`config.mk`:
```
export PLATFORM = ihp-sg13g2
export DESIGN_NAME = trinary_sync_sink
export DESIGN_NICKNAME = d
export VERILOG_FILES = /design/src/rtl/trinary_sync_sink.sv
export SDC_FILE = /design/constraint.sdc
export NUM_CORES = 1
export LEC_CHECK = 0
export ABC_AREA = 1
export BUFFER_PORTS_ARGS = -buffer_cell sg13g2_buf_2
export CORE_MARGIN = 20
export CORE_UTILIZATION = 55
export CTS_BUF_LIST = sg13g2_buf_16
export CTS_CLUSTER_DIAMETER = 80
export DETAILED_ROUTE_END_ITERATION = 8
export GPL_ROUTABILITY_DRIVEN = 1
export MAX_ROUTING_LAYER = Metal4
export PLACE_DENSITY = 0.76
export SLEW_MARGIN = 40
export SYNTH_ARGS = -nofsm -noshare
export SYNTH_HDL_FRONTEND = slang
export SYNTH_SLANG_ARGS = --single-unit
```
`constraint.sdc`:
```
create_clock -name clk -period 2.95 [get_ports clk]
set_input_delay 0.295 -clock clk [delete_from_list [all_inputs] [get_ports clk]]
set_output_delay 0.295 -clock clk [all_outputs]
set_load 0.01 [all_outputs]
```
`src/rtl/trinary_sync_sink.sv`:
```
// Sink for a 3-rail NCL channel: synchronizes wavefronts into clk,
// records the winning rail in a 4-deep FWFT FIFO and keeps per-rail counts.
module trinary_sync_sink (
  input  logic        clk,
  input  logic        init,
  input  logic [2:0]  trinary,
  output logic        trinaryCOMP,
  output logic        out_valid,
  input  logic        out_ready,
  output logic [1:0]  out_id,
  output logic [15:0] cnt0,
  output logic [15:0] cnt1,
  output logic [15:0] cnt2,
  output logic        err_multi,
  output logic        fifo_full
);

  typedef enum logic {
    WAIT_DATA = 1'b0,
    WAIT_NULL = 1'b1
  } state_t;

  state_t     state;
  state_t     state_nx;
  logic [2:0] s1;
  logic [2:0] s2;
  logic [2:0] s3;
  logic       stable;
  logic       is_null;
  logic       is_one;
  logic       is_multi;
  logic [1:0] rail;
  logic [1:0] mem [4];
  logic [1:0] wp;
  logic [1:0] rp;
  logic [2:0] count;
  logic       pop;
  logic       can_acc;
  logic       push;
  logic       set_err;

  always_comb begin
    stable   = (s2 == s3);
    is_null  = (s2 == 3'b000);
    is_one   = $onehot(s2);
    is_multi = !is_null && !is_one;
    rail     = 2'd0;
    if (is_one) begin
      unique case (1'b1)
        s2[0]: rail = 2'd0;
        s2[1]: rail = 2'd1;
        s2[2]: rail = 2'd2;
      endcase
    end
  end

  // A full FIFO still accepts when the head leaves on the same edge.
  assign pop     = out_valid && out_ready;
  assign can_acc = (count != 3'd4) || pop;

  always_comb begin
    state_nx = state;
    push     = 1'b0;
    set_err  = 1'b0;
    unique case (state)
      WAIT_DATA: begin
        if (stable && is_one && can_acc) begin
          push     = 1'b1;
          state_nx = WAIT_NULL;
        end else if (stable && is_multi) begin
          set_err  = 1'b1;
          state_nx = WAIT_NULL;
        end
      end
      WAIT_NULL: begin
        if (stable && is_null) begin
          state_nx = WAIT_DATA;
        end
      end
    endcase
  end

  always_ff @(posedge clk or negedge init) begin
    if (!init) begin
      s1    <= '0;
      s2    <= '0;
      s3    <= '0;
      state <= WAIT_DATA;
    end else begin
      s1    <= trinary;
      s2    <= s1;
      s3    <= s2;
      state <= state_nx;
    end
  end

  always_ff @(posedge clk or negedge init) begin
    if (!init) begin
      for (int i = 0; i < 4; i++) begin
        mem[i] <= '0;
      end
      wp    <= '0;
      rp    <= '0;
      count <= '0;
    end else begin
      if (push) begin
        mem[wp] <= rail;
        wp      <= wp + 2'd1;
      end
      if (pop) begin
        rp <= rp + 2'd1;
      end
      unique case ({push, pop})
        2'b10:   count <= count + 3'd1;
        2'b01:   count <= count - 3'd1;
        default: count <= count;
      endcase
    end
  end

  always_ff @(posedge clk or negedge init) begin
    if (!init) begin
      cnt0      <= '0;
      cnt1      <= '0;
      cnt2      <= '0;
      err_multi <= 1'b0;
    end else begin
      if (push && rail == 2'd0 && cnt0 != 16'hFFFF) begin
        cnt0 <= cnt0 + 16'd1;
      end
      if (push && rail == 2'd1 && cnt1 != 16'hFFFF) begin
        cnt1 <= cnt1 + 16'd1;
      end
      if (push && rail == 2'd2 && cnt2 != 16'hFFFF) begin
        cnt2 <= cnt2 + 16'd1;
      end
      if (set_err) begin
        err_multi <= 1'b1;
      end
    end
  end

  assign trinaryCOMP = (state == WAIT_NULL);
  assign out_valid   = (count != 3'd0);
  assign fifo_full   = (count == 3'd4);
  assign out_id      = mem[rp];

endmodule

```
==> impl_summary.md, run 1 <==
Timing
The worst clock skew is 0.004478 ns. The final total negative setup slack is 0 ns. The max-fanout violation count is 1. The hold violation total from the final report is 0.

The final critical path takes up 72.83% of the cycle. In this run the tightest slew margin relative to its limit is 87.74%. Setup repair after global routing left no endpoint under its margin.

The routed design could run at a clock period as short as roughly 2.1 ns. For the pin with the worst max-slew slack, the measured transition is between 0.3 and 0.4 ns. The final count of pins violating max slew is 0. Setup violations remaining at the end of the flow were counted as 0. Derived from the worst setup path, the maximum achievable clock frequency is 465.4 MHz.

Clock network
The number of H-tree levels is 4. The clock transition at the registers of the reported paths is approximately 0.020 ns. The number of gates resized after CTS was 0. The tree is rooted in a sg13g2_buf_16. The number of hold-repair buffers added at the cts stage is 0. CTS saw 74 sinks.

TritonCTS built the clock tree. The total setup buffers inserted after CTS is 0. The total clock buffers created by CTS is 17. The source-to-sink clock delay at the later pin of the worst-skew pair is 0.21 ns. The longest clock path from root to sink contains 2 buffers.

Die
The die covers between 0.02 and 0.025 mm². The area of the placeable core is approximately 0.012 mm². The starting utilization of the core area is between 50% and 60%. Pin placement for this block handled 60 I/O pins. The die boundary width is ~150 µm. The number of tap cells added at floorplan is 0. The count of standard-cell rows is 28. In this run the vertical extent of the chip is 151.5 µm.

Synth
By count the netlist is led by sg13g2_nand2_1, sg13g2_dfrbpq_1, sg13g2_nand3_1. In this run, synthesis produced a sequential element count of 74. Yosys instantiated no cell more often than sg13g2_nand2_1. The number of warnings issued by yosys is 1. After synthesis, the netlist uses 23 different library cells. The per-instance average area after synthesis is 15.56 µm². After synthesis, the cell types taking the most area are sg13g2_dfrbpq_1, sg13g2_nand2_1, sg13g2_nand3_1, sg13g2_xnor2_1, sg13g2_inv_1. The prevailing post-synth register cell is sg13g2_dfrbpq_1. The synthesized design spends more area on one cell type than any other, namely sg13g2_dfrbpq_1. In this run the cell area of the synthesized design comes to roughly 0.0068 mm².

The share of Yosys cell area claimed by the top area cell type is between 50% and 60%. The share of the Yosys chip area taken by registers is 53.05%. The net count after synthesis is 445. Counting every instance in the synthesized netlist gives 439.

Detailed routing
In this run the remaining antenna-violating nets after routing total 0. The number of detailed-route iterations in the first pass is 5. The number of remaining DRC errors is 0. The DRC violation total after the first TritonRoute iteration is 189. The detailed router placed roughly 3000 vias in this run. After detailed routing, the average wire length per cell comes to 21.87 µm. After detailed routing, the number of vias per cell comes to roughly 5.8. The wire length reported by the detailed router is about 12 mm.

Worst setup path
The number of cells on the worst reg-to-reg path is 11. Following the worst setup path forward leads to its endpoint at cnt2[5]. The data arrival time of the critical path is 2.24 ns. The endpoint identified for the worst register-to-register timing path is cnt2[5]. The critical path goes through nand2_2 -> nor3_2 -> nand4_1 -> nor3_2 -> nand4_1 -> nor2b_2 -> nand3_1 -> nand2_2 -> buf_1 -> nand2_1 -> nand2_1. The slack of the worst reg-to-reg path is 0.80 ns.

The worst register-to-register path begins at cnt2[0]. The maximum fanout count along the critical path is 8. The largest single stage delay on the critical path is 0.28 ns. The kind of end point of the critical path is a flip-flop.

The most critical setup path has its startpoint at cnt2[0]. On the critical path, the stage with the largest delay is an instance of sg13g2_nand3_1. The data required time at the worst endpoint is 3.04 ns. The worst setup path is launched from a flip-flop. The critical path is of the reg -> reg type.

Min path
The worst hold path depth is 1. The path class of the tightest hold or removal check is in -> reg.

Placement
The total half-perimeter wirelength after legalization and detailed placement is between 8 and 9 mm. The count of buffers added on input and output ports is 59. After detailed placement, the total cell area comes to between 0.007 and 0.008 mm². At the end of routability-driven placement, the weighted congestion stood at 0.6399.

Run status
The checks that failed: fanout limit. The run finished, with violations left.

GRT
The total routing resource utilization after global routing is 9.964%. Summed over all layers, the global routing overflow is 0. The wire length of the first global-routing pass is 18.98 mm. The number of global-route vias before repair came to 3078. The initial antenna violation count was 0.

The largest net degree at the start of global routing is 17.

Cells and area
The finished cells cover just over 0.008 mm². Compared with the post-synthesis result, the final layout area differs by 19.81%. The area of the multi-input gates is between 0.002 and 0.003 mm². 0 antenna diodes ended up in the layout. The final net count is 535. The share of cells above drive strength 1 is 17.64%. The filler cells instantiated in the layout total 549. The area taken by flip-flops and latches is between 0.003 and 0.004 mm².

Power
For this design the static power due to leakage is 0.2766 µW. For this design the ratio of total power to cell area is approximately 370 mW/mm². VDD sags by at most 4.516 mV.

Job
The total of max-cap violations is 0.
==> cells by family after synthesis <==
family / after synthesis / synth area share (%)
flops: 74 / 53.05
buf+inv: 56 / 5.895
xor+xnor: 31 / 6.585
compound gates: 39 / 5.309
simple gates: 239 / 29.16
==> metrics by stage <==
stage | setup slack (ns) | power (µW) | cells | util (%) | hold WS [ns]
after global placement | 0.9624 | 1851 | 510 | 62.91 | 0.1837
after global routing | 0.5402 | 3127 | 533 | 69.76 | 0.1520
after detailed placement | 0.8233 | 1871 | 510 | 62.91 | 0.1861
after floorplan | 1.318 | 1750 | 439 | - | 0.1836
after CTS | 0.8013 | 3045 | 533 | 69.76 | 0.1547
final | 0.8015 | 3026 | 533 | 69.76 | 0.1704
==> cells in the final DEF (no fill, tap or decap) <==
cell / count
sg13g2_a21oi_1: 17
sg13g2_xnor2_1: 21
sg13g2_a21o_1: 1
sg13g2_xor2_1: 10
sg13g2_nor2b_1: 14
sg13g2_nand3_1: 57
sg13g2_buf_16: 17
sg13g2_o21ai_1: 18
sg13g2_a22oi_1: 3
sg13g2_inv_2: 2
sg13g2_nor2_1: 27
sg13g2_nand2_1: 114
sg13g2_inv_1: 48
sg13g2_nand4_1: 5
sg13g2_buf_1: 24
sg13g2_nor3_2: 7
sg13g2_buf_2: 59
sg13g2_nand2b_1: 2
sg13g2_nor3_1: 4
sg13g2_nand2_2: 7
sg13g2_dfrbpq_1: 74
sg13g2_nor2b_2: 2
==> worst min path at each step <==
| stage | slack (ns) | end | startpoint |
|---|---|---|---|
| after floorplan | 0.18 | s2[0] | s1[0] |
| after detailed placement | 0.19 | s2[1] | s1[1] |
| after CTS | 0.15 | s1[1] | trinary[1] |
| after global routing | 0.15 | s1[1] | trinary[1] |
| final | 0.17 | s1[2] | trinary[2] |
| after global placement | 0.18 | s2[1] | s1[1] |
==> power by group <==
group / internal [µW] / total (µW) / switching [µW]
logic: 117 / 260 / 143
clock network: 836 / 1170 / 332
registers: 1520 / 1600 / 76.6
==> worst max-delay path: cells and delay by family (launching register included) <==
family / cells / cell delay, ns
buffers and inverters: 1 / 0.19
DFF: 1 / 0.23
and+or+nand+nor: 10 / 1.61
==> sequential cells by signal (all words and copies together) (netlist names), 3 cells and up <==
register	count
count	3
cnt1	16
cnt2	16
mem	8
s1	3
s2	3
cnt0	16
s3	3
==> final cells by class <==
| type | instances | share of cell area (%) |
|---|---|---|
| repair buffers | 83 | 8.666 |
| clock buffers | 17 | 9.419 |
| clock inverters | 6 | 0.3989 |
| multi-input cells | 309 | 34.26 |
| inverters | 44 | 2.970 |
| flip-flops and latches | 74 | 44.28 |
==> routing by layer <==
layer	routed length [µm]	GRT usage (%)
Metal2	6324	18.67
Metal3	5015	10.80
Metal4	318	0.1579
Metal5	0	-
Power figures use the tool's default switching activity.
==> run 2, diff against run 1 <==
--- a/config.mk
+++ b/config.mk
@@ -8,13 +8,13 @@
 export ABC_AREA = 1
 export BUFFER_PORTS_ARGS = -buffer_cell sg13g2_buf_2
 export CORE_MARGIN = 20
-export CORE_UTILIZATION = 55
+export CORE_UTILIZATION = 52
 export CTS_BUF_LIST = sg13g2_buf_16
 export CTS_CLUSTER_DIAMETER = 80
 export DETAILED_ROUTE_END_ITERATION = 8
 export GPL_ROUTABILITY_DRIVEN = 1
 export MAX_ROUTING_LAYER = Metal4
-export PLACE_DENSITY = 0.76
+export PLACE_DENSITY = 0.75
 export SLEW_MARGIN = 40
 export SYNTH_ARGS = -nofsm -noshare
 export SYNTH_HDL_FRONTEND = slang
==> constraint.sdc (replaced) <==
create_clock -name clk -period 1.79 [get_ports clk]
set_input_delay 0.179 -clock clk [delete_from_list [all_inputs] [get_ports clk]]
set_output_delay 0.179 -clock clk [all_outputs]
set_load 0.01 [all_outputs]
==> run 2 against run 1 <==
Net effect:
- the flow still finishes with violations (fanout limit)
- clock power rose by 64%
- maximum frequency is 30% higher
- count of clock-buffer cells in the layout did not move
- first-iteration DRC count decreased by 40%
- critical endpoint is now cnt1[5]
- highest routed layer unchanged
- critical path type unchanged
==> impl_summary.md, run 2 (synthesis results as in run 1) <==
Clock network
Clock tree synthesis found a total of 74 sinks. The clock transition at the registers of the reported paths is 0.02 ns. The number of H-tree levels is 4.

The tree is rooted in a sg13g2_buf_16. The source-to-sink clock delay at the later pin of the worst-skew pair is between 0.2 and 0.25 ns. The total clock buffers created by CTS is 17. The maximum count of clock buffers along a single path is 2. The number of hold buffers added after CTS was 0. TritonCTS built the clock tree.

Timing
The max-fanout violation count is 1. Between clock sinks in the finished design, the worst skew comes to just over 0.005 ns. The final period utilization is 92.28%. The final count of pins violating max slew is 0. The highest attainable clock frequency is 605.4 MHz. Setup repair after global routing could not meet its margin everywhere. The number of setup violations in the final report is 0.

In this run the tightest slew margin relative to its limit is slightly below 90%. The minimum clock period is 1.652 ns. The tightest hold path in the finished design has a slack of between 0.05 and 0.06 ns. The worst path meets setup with 0.1382 ns of slack.

At the pin with the least slew margin, the transition time is 0.3080 ns. The hold violation total from the final report was 0.

Cells and area
The multi-input combinational cells in the finished layout cover a total of ~0.0028 mm². Excluding fillers, the count of instances in the completed layout stands at 568. The sequential cells in the finished layout cover a total of 0.003631 mm². The largest registers in the layout are cnt0: 16 flops, cnt1: 16 flops, cnt2: 16 flops. The finished cells cover 0.008537 mm².

Leaving out fill and tap cells, the most frequent cell in the layout is sg13g2_nand2_1. Leaving out fill and tap cells, the most frequent cells in the layout are sg13g2_nand2_1, sg13g2_dfrbpq_1, sg13g2_buf_2. In the final design database the tool counted 570 nets. The count of fill cells added during filler insertion is between 500 and 600. Of the cells placed in the final design, the portion with a size suffix greater than 1 is 19.19%. The count of antenna diodes in the layout is 0.

For this run, the share of the core covered by cells in the final layout is 68.17%. The area growth from synthesis to layout is 24.93%.

Detailed routing
Before antenna repair, the detailed router went through 4 iterations. The final antenna-violating net count is 0. After detailed routing, the average wire length per cell comes to 20.87 µm. The number of remaining DRC errors is 0. Detailed routing inserted a total of between 3000 and 4000 vias. After the first detailed-routing iteration, the DRC count stood at 114. In the routed layout, each cell is associated on average with a via count of roughly 5.6.

After detailed routing, the total wire length is 11.85 mm.

GRT
The Metal4 demand-to-capacity share in global routing is 0%. The total congestion overflow is 0. The initial antenna violation count is 0. Entering global routing, the biggest net connects 17 pins. Global routing used between 10% and 20% of the available Metal3 tracks. The most used routing layer in global routing is Metal2. The total routing resource utilization after global routing is 9.552%. The Metal2 track utilization from global routing is 17.88%. The first global-routing pass estimated around 19 mm of wire.

The number of global-route vias before repair is between 3000 and 4000.

Power
In this run the power spent charging and discharging nets is 901.5 µW. The share of total power dissipated in the clock network is 38.5%. The internal portion of the total power is 4093 µW.

Of the total power, the share spent switching nets is 18.05%. Sequential cells burn a little over half of the power. For this design the ratio of total power to cell area is 585.1 mW/mm².

The analysis attributes to cell leakage a power of a little over 0.3 µW. The portion of total power attributed to combinational logic is 8.9%. The worst-case IR drop observed on VDD is about 10 mV.

Die
The count of standard-cell rows is 29. The number of tap cells added at floorplan is 0. The die is 154.6 µm wide.

The initial utilization of the core area, before any placement, comes to 54.56%. The core region is 0.01252 mm². The die area is between 0.02 and 0.025 mm².

The I/O pin count is 60. The die is roughly 150 µm tall.

Worst setup path
The data arrival time of the critical path is 1.74 ns. The kind of end point of the critical path is a flip-flop. The maximum fanout count along the critical path is 8. The data required time at the worst endpoint is about 1.9 ns. In this run the critical register-to-register path is launched from cnt1[0]. The worst setup path startpoint is cnt1[0]. The critical path start-end classification is reg -> reg. STA classifies the critical path startpoint as a flip-flop.

Job
The total of max-cap violations is 0.

Run status
The run finished, with violations left. The checks that failed: fanout limit.

Placement
Once placement completed, the tool counted placed cells totaling 531. The total half-perimeter wirelength after legalization and detailed placement is 8.867 mm. The cell area reported after detailed placement is around 0.0076 mm². The routability congestion estimate is 0.6340. The count of buffers added on input and output ports is 59.

OpenSTA, run right after detailed placement, puts the worst setup slack at about 0.1 ns.

Min path
The launch instance of the worst min-delay path is trinary[1]. The classification of the worst-slack hold path is in -> reg.
run 2: timing repair:
| action | CTS | global route |
|---|---|---|
| setup endpoints to repair | 0 | 29 |
| hold endpoints to repair | 0 | 0 |
| gates resized for setup | 0 | 10 |
| setup buffers | 0 | 15 |
run 2: area by class of cell:
cell class              instances  area share [%]
repair buffers                118           12.26
inverters                      44           2.848
clock buffers                  17           9.033
clock inverters                 6          0.3826
flip-flops and latches         74           42.53
multi-input cells             309           32.94
run 2: path summary, 6_finish.rpt:
path | end | slack [ns] | cells after the start
min in group asynchronous | cnt1[3] | 0.24 | 1
max in group asynchronous | cnt2[4] | 1.05 | 3
max | cnt1[5] | 0.14 | 11
min | s1[1] | 0.06 | 1
min reg2reg | s2[2] | 0.19 | 0
max reg2reg | cnt1[5] | 0.14 | 11
run 2: metal layers:
| metal | wire, µm | vias to the layer above |
|---|---|---|
| Metal2 | 6632 | 1375 |
| Metal4 | 275 | 0 |
| Metal3 | 4945 | 51 |
| Metal1 | - | 1731 |
| Metal5 | 0 | - |
run 2: power groups by stage:
stage / clock, µW / sequential, µW / combinational, µW
floorplan: 0 / 2630 / 254
global placement: 0 / 2640 / 421
global route: 2010 / 2650 / 503
CTS: 1950 / 2630 / 439
detailed placement: 0 / 2650 / 437
finish: 1920 / 2630 / 442
run 2: worst max-delay path: stages, from the launching register on:
cell             delay, ns
sg13g2_dfrbpq_2       0.20
sg13g2_nand2_2        0.08
sg13g2_nor3_2         0.11
sg13g2_nand4_1        0.15
sg13g2_nor3_2         0.17
sg13g2_nand3_1        0.16
sg13g2_nor3_2         0.14
sg13g2_nand3_1        0.19
sg13g2_buf_2          0.14
sg13g2_buf_8          0.08
sg13g2_nand3_1        0.04
sg13g2_nand2_1        0.05
run 2: stage by stage:
stage	power, µW	TNS (ns)
detailed placement	3082	0
finish	4995	0
global placement	3059	0
floorplan	2885	0
CTS	5019	0
global route	5167	-0.2843
==> run 3, diff against run 2 <==
--- a/config.mk
+++ b/config.mk
@@ -7,7 +7,6 @@
 export LEC_CHECK = 0
 export ABC_AREA = 1
 export BUFFER_PORTS_ARGS = -buffer_cell sg13g2_buf_2
-export CORE_MARGIN = 20
 export CORE_UTILIZATION = 52
 export CTS_BUF_LIST = sg13g2_buf_16
 export CTS_CLUSTER_DIAMETER = 80
==> run 3 against run 2 <==
Net effect:
- the flow still finishes with violations (fanout limit)
- core utilization grew 0.48 points
- sequential cell count is the same
- sequential power is essentially flat
- largest cell class unchanged
==> impl_summary.md, run 3 (synthesis results as in run 1) <==
Detailed routing
Detailed routing inserted a total of 3227 vias. After the first detailed-routing iteration, the DRC count stood at 220. The wire length reported by the detailed router is 12.20 mm.

The number of detailed-route iterations in the first pass is 4. The number of remaining DRC errors is 0. After detailed routing, the number of vias per cell comes to 5.554. The final antenna-violating net count is 0. After detailed routing, the average wire length per cell comes to around 21 µm.

GRT
The largest net degree at the start of global routing is 17. For this run, the total global-route usage over all layers was measured as 10.42%. The number of global-route vias before repair is 3136. Summed over all layers, the global routing overflow is 0.

The initial antenna violation count is 0. The wire length of the first global-routing pass is 19.19 mm.

Min path
The classification of the worst-slack hold path is in -> reg. The end point of the most critical hold path is s1[1]. The worst hold path depth is 1. The startpoint identified for the worst hold timing path is trinary[1].

Power
The portion of total power attributed to sequential cells is 52.4%. The completed layout was analyzed and its total power is 5008 µW. The power density over the cells is 582.6 mW/mm².

The portion of total power attributed to combinational logic is 9.0%. In this run the static leakage power is 0.3041 µW. The internal power summed over all cells is a little over 4000 µW.

Net switching is 18.37% of the power. IR analysis of the VDD net gives a maximum drop of 7.436 mV. The clock network accounts for between 30% and 40% of the total power. The analysis attributes to net switching a power of 919.9 µW.

Cells and area
The share of cells above drive strength 1 is 18.93%. The post-layout instance count excluding filler cells is 581. The count of antenna diodes in the layout is 0.

Leaving out fill and tap cells, the most frequent cell in the layout is sg13g2_nand2_1. After filler insertion, the fill cell instance count of the layout stands at 601. In the final layout, flip-flops and latches occupy 0.003631 mm².

The largest registers in the layout are cnt0: 16 flops, cnt1: 16 flops, cnt2: 16 flops. The top cell types in the final layout, fill and taps aside, are sg13g2_nand2_1, sg13g2_dfrbpq_1, sg13g2_buf_2. The final standard cell utilization of the core is between 60% and 70%. In the final layout, the multi-input gates occupy about 0.0028 mm². The final non-filler cell area is 0.008597 mm². The area overhead of the layout relative to synthesis is 25.81%. The final net count is 583.

Clock network
The number of hold buffers added after CTS was 0. Clock-pin slew was measured on the worst setup and hold paths at 0.02 ns. TritonCTS created 17 clock buffers. The clock tree from TritonCTS is built. The clock tree root buffer cell is sg13g2_buf_16.

Clock latency on the worst-skew pair, taken at its later pin, is approximately 0.22 ns. The H-tree was split into 4 levels. The maximum count of clock buffers along a single path is 2. The number of sinks driven by the clock tree is 74.

Die
The vertical die dimension is 149.6 µm. The flow inserted 0 tap cells. The count of standard-cell rows is 29. 60 I/O pins were placed. The die boundary width is 149.6 µm. The die covers 0.02239 mm².

The starting utilization of the core area is 54.56%. The area of the placeable core is 0.01252 mm².

Placement
The total of buffers placed on input and output ports is 59. The number of cells after detailed placement is 531. The total half-perimeter wirelength after legalization and detailed placement is 8.880 mm. The routability congestion estimate is 0.6013.

The cell area reported after detailed placement is 0.007570 mm².

Timing
The hold violation total from the final report is 0. The worst path in the final design needs a cycle of 1.753 ns, including I/O delays and setup. Setup repair after global routing could not meet its margin everywhere. The number of setup violations in the final report is 0. For this run, the top clock speed supported by timing is ~570 MHz. Headroom to the max-slew limit came out at between 80% and 90%. Across the routed clock network, the largest skew measured is 0.01151 ns.

The final count of pins violating max slew came to 0. The final hold slack is 0.05693 ns. The final period utilization is between 90% and 100%. The max-fanout violation count is 1.

For the pin with the worst max-slew slack, the measured transition is 0.3206 ns.

Worst setup path
Across all register-to-register paths, the minimum setup slack is approximately 0.037 ns. The nature of the critical path startpoint is a flip-flop. In this run the critical register-to-register path is launched from cnt1[1]. The maximum fanout count along the critical path is 4. The critical path start-end classification is reg -> reg. The data arrival time of the critical path is 1.85 ns. The worst reg2reg path endpoint is cnt1[7].

STA classifies the critical path endpoint as a flip-flop. Measured in cells, the most critical reg-to-reg path has a length of 19. STA puts the critical path data required time at 1.89 ns.

Job
Across the run, the number of max-cap violations was 0.

Run status
The checks that failed: fanout limit. The flow ran to the end, but the final reports show violations.
## run 3: cell count changes in the layout (fill, tap and decap cells not counted), sizes merged
cell,delta
buf,+13
## run 3: how the worst max path moves through the flow
stage | slack, ns | start | endpoint | cells after the start
finish | 0.04 | cnt1[1] | cnt1[7] | 19
global route | -0.09 | cnt1[1] | cnt1[7] | 19
CTS | 0.06 | cnt1[1] | cnt1[10] | 11
detailed placement | 0.05 | cnt1[2] | cnt1[10] | 11
global placement | 0.16 | cnt1[1] | cnt1[13] | 11
floorplan | 0.16 | cnt1[0] | cnt1[4] | 12
## run 3: per-layer routing
metal / vias to the layer above / share of wire, % / wire, µm / GRT usage [%]
Metal2: 1407 / 56 / 6862 / 20.06
Metal5: - / 0 / 0 / -
Metal1: 1751 / - / - / -
Metal3: 69 / 41 / 4970 / 11.01
Metal4: 0 / 3.0 / 370 / 0
## run 3: cell type report
class	instances	area share, %
Sequential cell	74	42.23
Multi-Input combinational cell	309	32.67
Timing Repair Buffer	131	12.90
Clock buffer	17	8.970
Inverter	44	2.849
Clock inverter	6	0.3799
## run 3: worst max-delay path: stages, from the launching register on
cell and delay [ns]:
sg13g2_dfrbpq_2 0.20, sg13g2_nand2_2 0.06, sg13g2_nor3_2 0.12, sg13g2_nand4_1 0.12, sg13g2_buf_2 0.11, sg13g2_buf_1 0.07
sg13g2_buf_1 0.07, sg13g2_buf_1 0.07, sg13g2_buf_1 0.07, sg13g2_buf_1 0.07, sg13g2_buf_1 0.07, sg13g2_buf_1 0.06
sg13g2_buf_1 0.06, sg13g2_buf_1 0.06, sg13g2_buf_1 0.07, sg13g2_buf_1 0.07, sg13g2_buf_1 0.07, sg13g2_xnor2_1 0.08
sg13g2_nand3_1 0.08, sg13g2_nand2_1 0.04
## run 3: power by group through the flow
stage	clock, µW	combinational (µW)	sequential (µW)
after floorplan	0	254	2630
after global placement	0	429	2630
after detailed placement	0	450	2640
after CTS	1960	452	2620
after global routing	2030	500	2650
final	1930	449	2620
## run 3: repair_timing
item,in CTS,in global routing
setup buffers,0,28
gates resized for setup,0,9
hold endpoints to repair,0,0
setup endpoints to repair,0,34
## run 3: stage by stage
stage,worst slack (ns),setup TNS [ns]
after floorplan,0.1584,0
after global placement,0.1587,0
after detailed placement,0.05242,0
after CTS,0.06176,0
after global routing,-0.08717,-0.1251
final,0.03733,0
